--- config.mk ---
export PLATFORM = ihp-sg13g2
export DESIGN_NAME = freq_meter
export DESIGN_NICKNAME = d
export VERILOG_FILES = /design/src/rtl/freq_meter_pkg.sv /design/src/rtl/freq_meter_sync_edge.sv /design/src/rtl/freq_meter.sv
export SDC_FILE = /design/constraint.sdc
export NUM_CORES = 1
export LEC_CHECK = 0
export ABC_AREA = 1
export CAP_MARGIN = 20
export CORE_ASPECT_RATIO = 0.6
export CORE_UTILIZATION = 50
export DETAILED_ROUTE_END_ITERATION = 7
export DONT_BUFFER_PORTS = 1
export PLACE_DENSITY = 0.82
export SLEW_MARGIN = 20
export SYNTH_ARGS = -nofsm -noshare
export SYNTH_HDL_FRONTEND = slang
export SYNTH_HIERARCHICAL = 1
export SYNTH_SLANG_ARGS = --single-unit
export TNS_END_PERCENT = 50
--- constraint.sdc ---
create_clock -name clk -period 2 [get_ports clk]
set_input_delay 0.1 -clock clk [delete_from_list [all_inputs] [get_ports clk]]
set_output_delay 0.1 -clock clk [all_outputs]
set_load 0.05 [all_outputs]
--- src/rtl/freq_meter_pkg.sv ---
// freq_meter_pkg: shared state encoding and reset polarity for the frequency meter.
`ifndef RST
`define RST 1'b0
`endif

package freq_meter_pkg;

  // Measurement FSM states; the unused encoding 2'd3 falls back to IDLE.
  typedef enum logic [1:0] {
    S_IDLE = 2'd0,
    S_ARM  = 2'd1,
    S_MEAS = 2'd2
  } state_t;

endpackage

--- src/rtl/freq_meter_sync_edge.sv ---
// sync_edge: multi-flop synchroniser for an asynchronous level, followed by a
// delay flop that turns level changes into one-cycle rise and fall strobes.
`ifndef RST
`define RST 1'b0
`endif

module sync_edge #(
  parameter int SYNC_STAGES = 2
) (
  input  logic clk,
  input  logic rst,
  input  logic d_async,
  output logic d_sync,
  output logic rise,
  output logic fall
);

  logic [SYNC_STAGES-1:0] chain;
  logic                   dly;

  // Shift the asynchronous input through the synchroniser chain.
  always_ff @(posedge clk or negedge rst) begin
    if (rst == `RST) begin
      chain <= '0;
    end else begin
      chain <= {chain[SYNC_STAGES-2:0], d_async};
    end
  end

  // Remember the previous synchronised level for edge detection.
  always_ff @(posedge clk or negedge rst) begin
    if (rst == `RST) begin
      dly <= 1'b0;
    end else begin
      dly <= d_sync;
    end
  end

  assign d_sync = chain[SYNC_STAGES-1];
  assign rise   = d_sync & ~dly;
  assign fall   = ~d_sync & dly;

endmodule

--- src/rtl/freq_meter.sv ---
// freq_meter: measures period and high time of a slow asynchronous clock-like
// input in system clock cycles, with a sticky timeout when edges stop.
`ifndef RST
`define RST 1'b0
`endif

module freq_meter
  import freq_meter_pkg::*;
#(
  parameter int CNT_W       = 32,
  parameter int TIMEOUT     = 1000000,
  parameter int SYNC_STAGES = 2
) (
  input  logic             clk,
  input  logic             rst,
  input  logic             en,
  input  logic             meas_in,
  output logic [CNT_W-1:0] period,
  output logic [CNT_W-1:0] high_time,
  output logic             valid,
  output logic             timeout,
  output logic             busy
);

  localparam logic [CNT_W-1:0] CNT_LAST = CNT_W'(TIMEOUT - 1);
  localparam logic [CNT_W-1:0] CNT_ONE  = CNT_W'(1);

  state_t           state;
  state_t           state_next;
  logic [CNT_W-1:0] cnt;
  logic [CNT_W-1:0] hi_cap;
  logic             meas_sync;
  logic             rise;
  logic             fall;
  logic             fall_lvl;
  logic             cnt_expired;

  sync_edge #(
    .SYNC_STAGES(SYNC_STAGES)
  ) u_sync_edge (
    .clk    (clk),
    .rst    (rst),
    .d_async(meas_in),
    .d_sync (meas_sync),
    .rise   (rise),
    .fall   (fall)
  );

  assign fall_lvl    = fall & ~meas_sync;
  assign cnt_expired = (cnt == CNT_LAST);

  // State register.
  always_ff @(posedge clk or negedge rst) begin
    if (rst == `RST) begin
      state <= S_IDLE;
    end else begin
      state <= state_next;
    end
  end

  // Next-state logic: en low always wins, rise beats timeout.
  always_comb begin
    state_next = state;
    if (!en) begin
      state_next = S_IDLE;
    end else begin
      case (state)
        S_IDLE:  state_next = S_ARM;
        S_ARM:   if (rise) state_next = S_MEAS;
        S_MEAS:  if (!rise && cnt_expired) state_next = S_ARM;
        default: state_next = S_IDLE;
      endcase
    end
  end

  // Status outputs decoded from the state.
  always_comb begin
    busy = (state == S_ARM) || (state == S_MEAS);
  end

  // Counter, high-time capture, result registers and sticky timeout.
  always_ff @(posedge clk or negedge rst) begin
    if (rst == `RST) begin
      cnt       <= '0;
      hi_cap    <= '0;
      period    <= '0;
      high_time <= '0;
      valid     <= 1'b0;
      timeout   <= 1'b0;
    end else begin
      valid <= 1'b0;
      if (!en) begin
        cnt <= '0;
      end else begin
        case (state)
          S_IDLE: begin
            cnt     <= '0;
            timeout <= 1'b0;
          end
          S_ARM: begin
            if (rise) begin
              cnt    <= '0;
              hi_cap <= '0;
            end else if (cnt_expired) begin
              cnt     <= '0;
              timeout <= 1'b1;
            end else begin
              cnt <= cnt + CNT_ONE;
            end
          end
          S_MEAS: begin
            if (rise) begin
              period    <= cnt + CNT_ONE;
              high_time <= hi_cap;
              valid     <= 1'b1;
              cnt       <= '0;
            end else if (cnt_expired) begin
              cnt     <= '0;
              timeout <= 1'b1;
            end else begin
              cnt <= cnt + CNT_ONE;
              if (fall_lvl) begin
                hi_cap <= cnt + CNT_ONE;
              end
            end
          end
          default: cnt <= '0;
        endcase
      end
    end
  end

endmodule

==> summary.txt, run 1 <==
Finish
  – Fillers: 870
  – Nets: 619
  – Share of cells above drive strength 1: 13.37%
  – Layout Cells excl Fill: 621
  – Layout overhead on the synthesized area: 20.91%
  – Antenna Cells: 0

Clocking
  – Clk slew on worst S/H paths: 0.02 ns
  – Clock buffer depth: 3
  – Total clock sinks: 135
  – CTS H-tree depth: 5
  – CTS tree: done
  – CTS root buf: buf_8
  – Clock latency on the worst-skew pair: 0.37 ns
  – CTS Buf Count: 49

Synthesis
  – Mean Syn Cell Area: 19.52 µm²
  – YS warnings: 4
  – Yosys top cell area share: 65.65%
  – Synth cell count leaders: dfrbpq_1 (135), nor2_1 (76), nand2_1 (59)
  – Syn Inst Count: 516
  – Area leader, netlist: dfrbpq_1
  – Top FF cell, synth: dfrbpq_1
  – Synth unique cells: 25
  – Yosys reg bits: 135
  – Synth top area cells: dfrbpq_1 (66%), nor2_1 (5.5%), mux2_1 (5.2%)
  – Mapped Nets: 520
  – Sequential-to-total area share from yosys stat: 65.65%
  – Post-Synthesis Cell Area: 10070 µm²
  – Cell with the most instances after synthesis: dfrbpq_1

Global routing
  – Initial antenna violation count: 0
  – Vias in the first global route: 4109
  – Total GRT Usage: 7.622%
  – Largest net degree at the start of global routing: 136
  – First-pass GRT wire length: 27950 µm
  – Total grt overflow: 0

Critical path
  – CP endpoint kind: register
  – Crit Path Class: register to register
  – CP startpoint: cnt[1]$_DFF_PN0_
  – Worst r2r src: cnt[1]$_DFF_PN0_
  – Startpoint types: register
  – Flop-to-flop setup slack: -0.09 ns
  – Register-to-Register Path Depth: 13
  – Data required time of the worst path: 2.24 ns
  – R2R Path End: period[28]$_DFFE_PN0P_
  – CP Capture Point: period[28]$_DFFE_PN0P_
  – Arrival time worst endpoint: 2.33 ns
  – Critical Path Fanout Max: 4

Die
  – Row cnt: 28
  – Die area: 31630 µm²
  – I/O pin cnt: 71
  – Tap cells: 0
  – Chip height: 144.9 µm
  – Starting density of the core: 52.04%
  – Die W: 218.2 µm
  – Core Region: 19360 µm²

Placement
  – GPL Wtd Cong: 0.4825
  – Placed cell count: 538
  – HPWL Detailed: 11900 µm
  – Pre-CTS WS: -0.1112 ns
  – PortBufs: 0

STA
  – Max-fanout violation count: 3
  – Crit share post-route: 104.3%
  – Final setup fails: 15
  – F_max: 0.4795 GHz
  – Final hold vios: 0
  – Worst slew margin: 84.35%
  – RSZ-0062 raised after global routing: true
  – Slew @ Worst Pin: 0.3924 ns
  – Min Tclk post-route: 2.086 ns
  – Worst Skew: 0.006366 ns
  – Final worst slack: -0.08568 ns
  – Final Max Slew Viols: 0

Route
  – Detail Route Antenna Nets: 0
  – DR vias: 3890
  – Residual DRC: 0
  – WL per Instance: 28.70 µm
  – Via density: 6.264
  – DR pass1 iterations: 5
  – Routed Wire Length: 17820 µm
  – DRT iter0 DRCs: 229

Power
  – Total power: 7.984 mW
  – Leakage power: 548.3 nW
  – PwrDens: 655.5 nW/µm²
  – Worst IR Drop VDD: 9.212 mV

Run status
  – Failing checks: max-fanout violations, negative setup slack
  – Status: complete, but fails checks

Job
  – Max-Cap Viols: 0

Worst hold path
  – Min-delay worst type: input pin to register
[placed cells by master (no fill, tap or decap), types with 4 or more instances in the layout]
master and instances:
a21oi_1 37, and3_1 4, buf_1 53, buf_16 18, buf_8 38, dfrbpq_1 132, inv_1 57, inv_2 4
mux2_1 29, nand2_1 57, nand2_2 5, nand3_1 12, nand4_1 8, nor2_1 76, nor3_1 4, nor3_2 7
nor4_1 5, o21ai_1 35, xnor2_1 16
[routing by layer]
metal | track usage, % | wire length (µm)
Metal4 | 0.3480 | 532
Metal3 | 12.54 | 8081
Metal2 | 18.22 | 9204
Metal5 | 0 | 6
[registers in the layout, summed over array words and instances, names as in the netlist]
register / cells
cnt: 32
hi_cap: 32
high_time: 32
period: 32
state: 2
timeout: 1
u_sync_edge/chain: 2
u_sync_edge/dly: 1
valid: 1
[worst min-delay path by stage]
stage            start                             end  slack, ns  depth (start not counted)
6_report       meas_in  u_sync_edge/chain[0]$_DFF_PN0_       0.14                          1
5_1_grt        meas_in  u_sync_edge/chain[0]$_DFF_PN0_       0.11                          1
4_1_cts            rst          hi_cap[12]$_DFFE_PN0P_      -0.14                          0
3_5_place_dp   meas_in  u_sync_edge/chain[0]$_DFF_PN0_       0.13                          0
3_3_place_gp   meas_in  u_sync_edge/chain[0]$_DFF_PN0_       0.13                          0
2_1_floorplan  meas_in  u_sync_edge/chain[0]$_DFF_PN0_       0.13                          0
[power by group]
| group | total, mW | internal, mW | switching, mW |
|---|---|---|---|
| Combinational | 0.247 | 0.0988 | 0.148 |
| Clock | 3.36 | 2.38 | 0.978 |
| Sequential | 4.38 | 3.93 | 0.443 |
| Total | 7.98 | 6.41 | 1.57 |
[logic make-up after synthesis]
family / count (synthesis) / share of synthesized area, %
and+or+nand+nor: 187 / 15.33
DFF: 135 / 65.65
AOI/OAI and AO/OA: 74 / 6.718
buffers and inverters: 73 / 4.485
muxes: 29 / 5.223
xor gates and xnor gates: 18 / 2.594
[cell type report]
cell class,instances,area [µm²],share of cell area [%]
clock inverter,7,38.10,0.3128
inverter,55,312.1,2.562
clock buffer,50,1511,12.41
multi-input combinational,308,3023,24.82
timing repair buffer,66,676.8,5.556
sequential,135,6619,54.34
[critical path, cell delays in order, from the launching register on]
cell,delay [ns]
dfrbpq_2,0.19
nand2_2,0.06
nor3_2,0.09
nand4_1,0.15
nor3_2,0.11
nand4_1,0.17
nor3_2,0.19
nand4_1,0.19
nor3_2,0.13
nand4_1,0.19
nor3_2,0.18
buf_1,0.12
xnor2_1,0.12
a21oi_1,0.08
[through the flow]
stage | cell area, µm² | util (%) | hold slack, ns | TNS [ns]
final | 12180 | 62.93 | 0.1359 | -0.7157
after global routing | 12180 | 62.93 | 0.1149 | -4.228
after global placement | 10290 | 53.18 | 0.1326 | 0
after detailed placement | 10290 | 53.18 | 0.1326 | -0.5887
after CTS | 11970 | 61.83 | -0.1371 | -0.02664
after floorplan | 10080 | - | 0.1322 | -1.246
[what timing repair did]
item / 4_1_cts / 5_1_grt
endpoints found under the setup margin: 11 / 45
hold buffers: 2 / 3
hold endpoints to repair: 103 / 67
setup buffers: 11 / 13
gates resized for setup: 3 / 8
pin swaps: 7 / 8
Power figures use the tool's default switching activity.
==> run 2: changes to the inputs <==
--- a/config.mk
+++ b/config.mk
@@ -12,6 +12,7 @@
 export DETAILED_ROUTE_END_ITERATION = 7
 export DONT_BUFFER_PORTS = 1
 export PLACE_DENSITY = 0.82
+export REMOVE_ABC_BUFFERS = 1
 export SLEW_MARGIN = 20
 export SYNTH_ARGS = -nofsm -noshare
 export SYNTH_HDL_FRONTEND = slang
==> run 2 against run 1 <==
- the run still ends with max-fanout violations, negative setup slack unresolved
- sequential cell count stayed put
- final area is 0.98% lower
- setup slack gained 0.073 ns
- via count is 2.2% lower
- non-clock buffer count decreased by 5
- register-to-register slack gained 0.07 ns
- clock-buffer cell count fell by 1
- clock power barely moved
- critical path depth unchanged
- final cell count fell by 0.97%
- core utilization fell by 0.62 points
- critical path type unchanged
- largest cell class unchanged
==> summary.txt, run 2 (synthesis gave the netlist of run 1 again) <==
Run status
  – Status: complete, but fails checks (unchanged)
  – Failing checks: max-fanout violations, negative setup slack (unchanged)

Finish
  – Leading cell types in the layout, fill and taps excluded: dfrbpq_1 (132), nor2_1 (76), inv_1 (59) (was dfrbpq_1 (132), nor2_1 (76), inv_1 (57), nand2_1 (57), buf_1 (53))
  – Share of cells above drive strength 1: 13.01% (was 13.37%)
  – Most common cell after layout, fill and taps aside: dfrbpq_1 (unchanged)
  – Fillers: 935 (was 870)
  – Layout Cells excl Fill: 615 (was 621)
  – Register area: 6619 µm² (unchanged)
  – Layout overhead on the synthesized area: 19.72% (was 20.91%)
  – Nets: 614 (was 619)
  – Finished Cell Area: 12060 µm² (was 12180 µm²)
  – Layout Utilization: 62.31% (was 62.93%)
  – Multi-input logic area: 3023 µm² (unchanged)
  – Antenna Cells: 0 (unchanged)

STA
  – Hold Slack: 0.03143 ns (was 0.1359 ns)
  – Slew @ Worst Pin: 0.3689 ns (was 0.3924 ns)
  – Max-fanout violation count: 3 (unchanged)
  – Final worst slack: -0.01257 ns (was -0.08568 ns)
  – Worst Skew: 0.008384 ns (was 0.006366 ns)
  – Crit share post-route: 100.6% (was 104.3%)
  – Final Max Slew Viols: 0 (unchanged)
  – Final setup fails: 3 (was 15)
  – RSZ-0062 raised after global routing: true (unchanged)
  – Final hold vios: 0 (unchanged)
  – F_max: 0.4969 GHz (was 0.4795 GHz)
  – Min Tclk post-route: 2.013 ns (was 2.086 ns)
  – Setup total negative slack: -0.01931 ns (was -0.7157 ns)
  – Worst slew margin: 85.29% (was 84.35%)

Route
  – Detail Route Antenna Nets: 0 (unchanged)
  – WL Metal3: 8266 µm (was 8081 µm)
  – Max Used Layer: Metal5 (unchanged)
  – Routed Wire Length: 17410 µm (was 17820 µm)
  – Residual DRC: 0 (unchanged)
  – DR vias: 3804 (was 3890)
  – DR pass1 iterations: 4 (was 5)
  – Via density: 6.185 (was 6.264)
  – DRT iter0 DRCs: 222 (was 229)
  – WL per Instance: 28.32 µm (was 28.70 µm)
  – Wl on Metal2: 8917 µm (was 9204 µm)
  – DR WL Metal4: 226 µm (was 532 µm)

Critical path
  – Flop-to-flop setup slack: -0.01 ns (was -0.09 ns)
  – R2R Path End: hi_cap[31]$_DFFE_PN0P_ (was period[28]$_DFFE_PN0P_)
  – Critical Path Fanout Max: 3 (was 4)
  – Worst path bufs/invs: 0 (was 1)
  – CP peak stage delay: 0.19 ns (about the same)
  – Critical Path, Cell by Cell: nand2_2 -> nor3_2 -> nand4_1 -> nor3_2 -> nand4_1 -> nor3_2 -> nand4_1 -> nor3_2 -> nand4_1 -> nor3_2 -> nand3_1 -> nand3_1 -> nand2_1 (was nand2_2 -> nor3_2 -> nand4_1 -> nor3_2 -> nand4_1 -> nor3_2 -> nand4_1 -> nor3_2 -> nand4_1 -> nor3_2 -> buf_1 -> xnor2_1 -> a21oi_1)
  – Slowest-stage cell, CP: dfrbpq_2 (unchanged)
  – Cell family with most CP delay: simple AND/OR/NAND/NOR gates (unchanged)
  – Crit Path Class: register to register (unchanged)
  – CP endpoint kind: register (unchanged)
  – Arrival time worst endpoint: 2.26 ns (was 2.33 ns)
  – Crit-path most repeated cell: nor3_2 (unchanged)
  – Worst r2r src: cnt[1]$_DFF_PN0_ (unchanged)
  – Register-to-Register Path Depth: 13 (unchanged)
  – Startpoint types: register (unchanged)
  – Data required time of the worst path: 2.25 ns (was 2.24 ns)

Global routing
  – Largest net degree at the start of global routing: 136 (unchanged)
  – First-pass GRT wire length: 27320 µm (was 27950 µm)
  – Vias in the first global route: 3986 (was 4109)
  – Initial antenna violation count: 0 (unchanged)
  – Total GRT Usage: 7.451% (was 7.622%)
  – Total grt overflow: 0 (unchanged)

Power
  – Total power: 7.962 mW (was 7.984 mW)
  – Leakage power: 541.5 nW (was 548.3 nW)
  – Worst IR Drop VDD: 9.233 mV (was 9.212 mV)
  – PwrDens: 660.2 nW/µm² (was 655.5 nW/µm²)

Placement
  – PortBufs: 0 (unchanged)
  – Pre-CTS WS: -0.06531 ns (was -0.1112 ns)
  – Placed cell count: 545 (was 538)
  – HPWL Detailed: 11800 µm (was 11900 µm)
  – Placed Area: 10300 µm² (was 10290 µm²)
  – GPL Wtd Cong: 0.4995 (was 0.4825)

Clocking
  – Clk slew on worst S/H paths: 0.03 ns (was 0.02 ns)
  – Clock buffer depth: 3 (unchanged)
  – Clock latency on the worst-skew pair: 0.37 ns (about the same)
  – Total clock sinks: 135 (unchanged)
  – CTS H-tree depth: 5 (unchanged)
  – CTS tree: done (unchanged)
  – CTS root buf: buf_8 (unchanged)
  – CTS Buf Count: 49 (unchanged)

Die
  – Core Region: 19360 µm² (unchanged)
  – I/O pin cnt: 71 (unchanged)
  – Chip height: 144.9 µm (unchanged)
  – Die W: 218.2 µm (unchanged)
  – Starting density of the core: 52.04% (unchanged)
  – Die area: 31630 µm² (unchanged)
  – Tap cells: 0 (unchanged)
  – Row cnt: 28 (unchanged)

Worst hold path
  – Min-delay worst type: input pin to asynchronous set/reset pin (was input pin to register)

Job
  – Max-Cap Viols: 0 (unchanged)
run 2: cell types whose count changed in the layout (fill, tap and decap cells not counted):
cell	before	now
buf_2	3	6
inv_4	1	0
dlygate4sd3_1	3	2
inv_1	57	59
buf_8	38	34
inv_2	4	3
buf_1	53	49
run 2: area by class of cell:
cell class	instances	area share [%]
clock buffers	49	12.47
clock inverters	7	0.3159
inverters	55	2.527
multi-input cells	308	25.06
flip-flops and latches	135	54.88
repair buffers	61	4.739
run 2: worst max path at each step:
stage / startpoint / endpoint / slack, ns / cells past startpoint
final: cnt[1]$_DFF_PN0_ / hi_cap[31]$_DFFE_PN0P_ / -0.01 / 13
after global routing: cnt[1]$_DFF_PN0_ / hi_cap[28]$_DFFE_PN0P_ / -0.17 / 12
after CTS: cnt[1]$_DFF_PN0_ / hi_cap[31]$_DFFE_PN0P_ / 0.03 / 13
after detailed placement: cnt[1]$_DFF_PN0_ / period[30]$_DFFE_PN0P_ / -0.07 / 14
after global placement: cnt[1]$_DFF_PN0_ / period[30]$_DFFE_PN0P_ / 0.08 / 14
after floorplan: state[1]$_DFFE_PN0P_ / high_time[0]$_DFFE_PN0P_ / -1.12 / 7
run 2: what timing repair did:
action                     4_1_cts  5_1_grt
setup endpoints to repair        3       34
pin swaps                        1       12
setup buffers                    1        9
resized for setup                1        6
hold endpoints to repair        85       41
hold buffers                     2        2
run 2: metal layers:
metal | vias to the layer above | track usage, %
Metal5 | - | 0
Metal4 | 2 | 0
Metal1 | 1985 | -
Metal3 | 45 | 12.81
Metal2 | 1772 | 17.44
run 2: where the power goes:
part           internal (mW)  switching, mW
combinational         0.0919          0.147
clock                   2.38          0.975
sequential              3.93          0.438
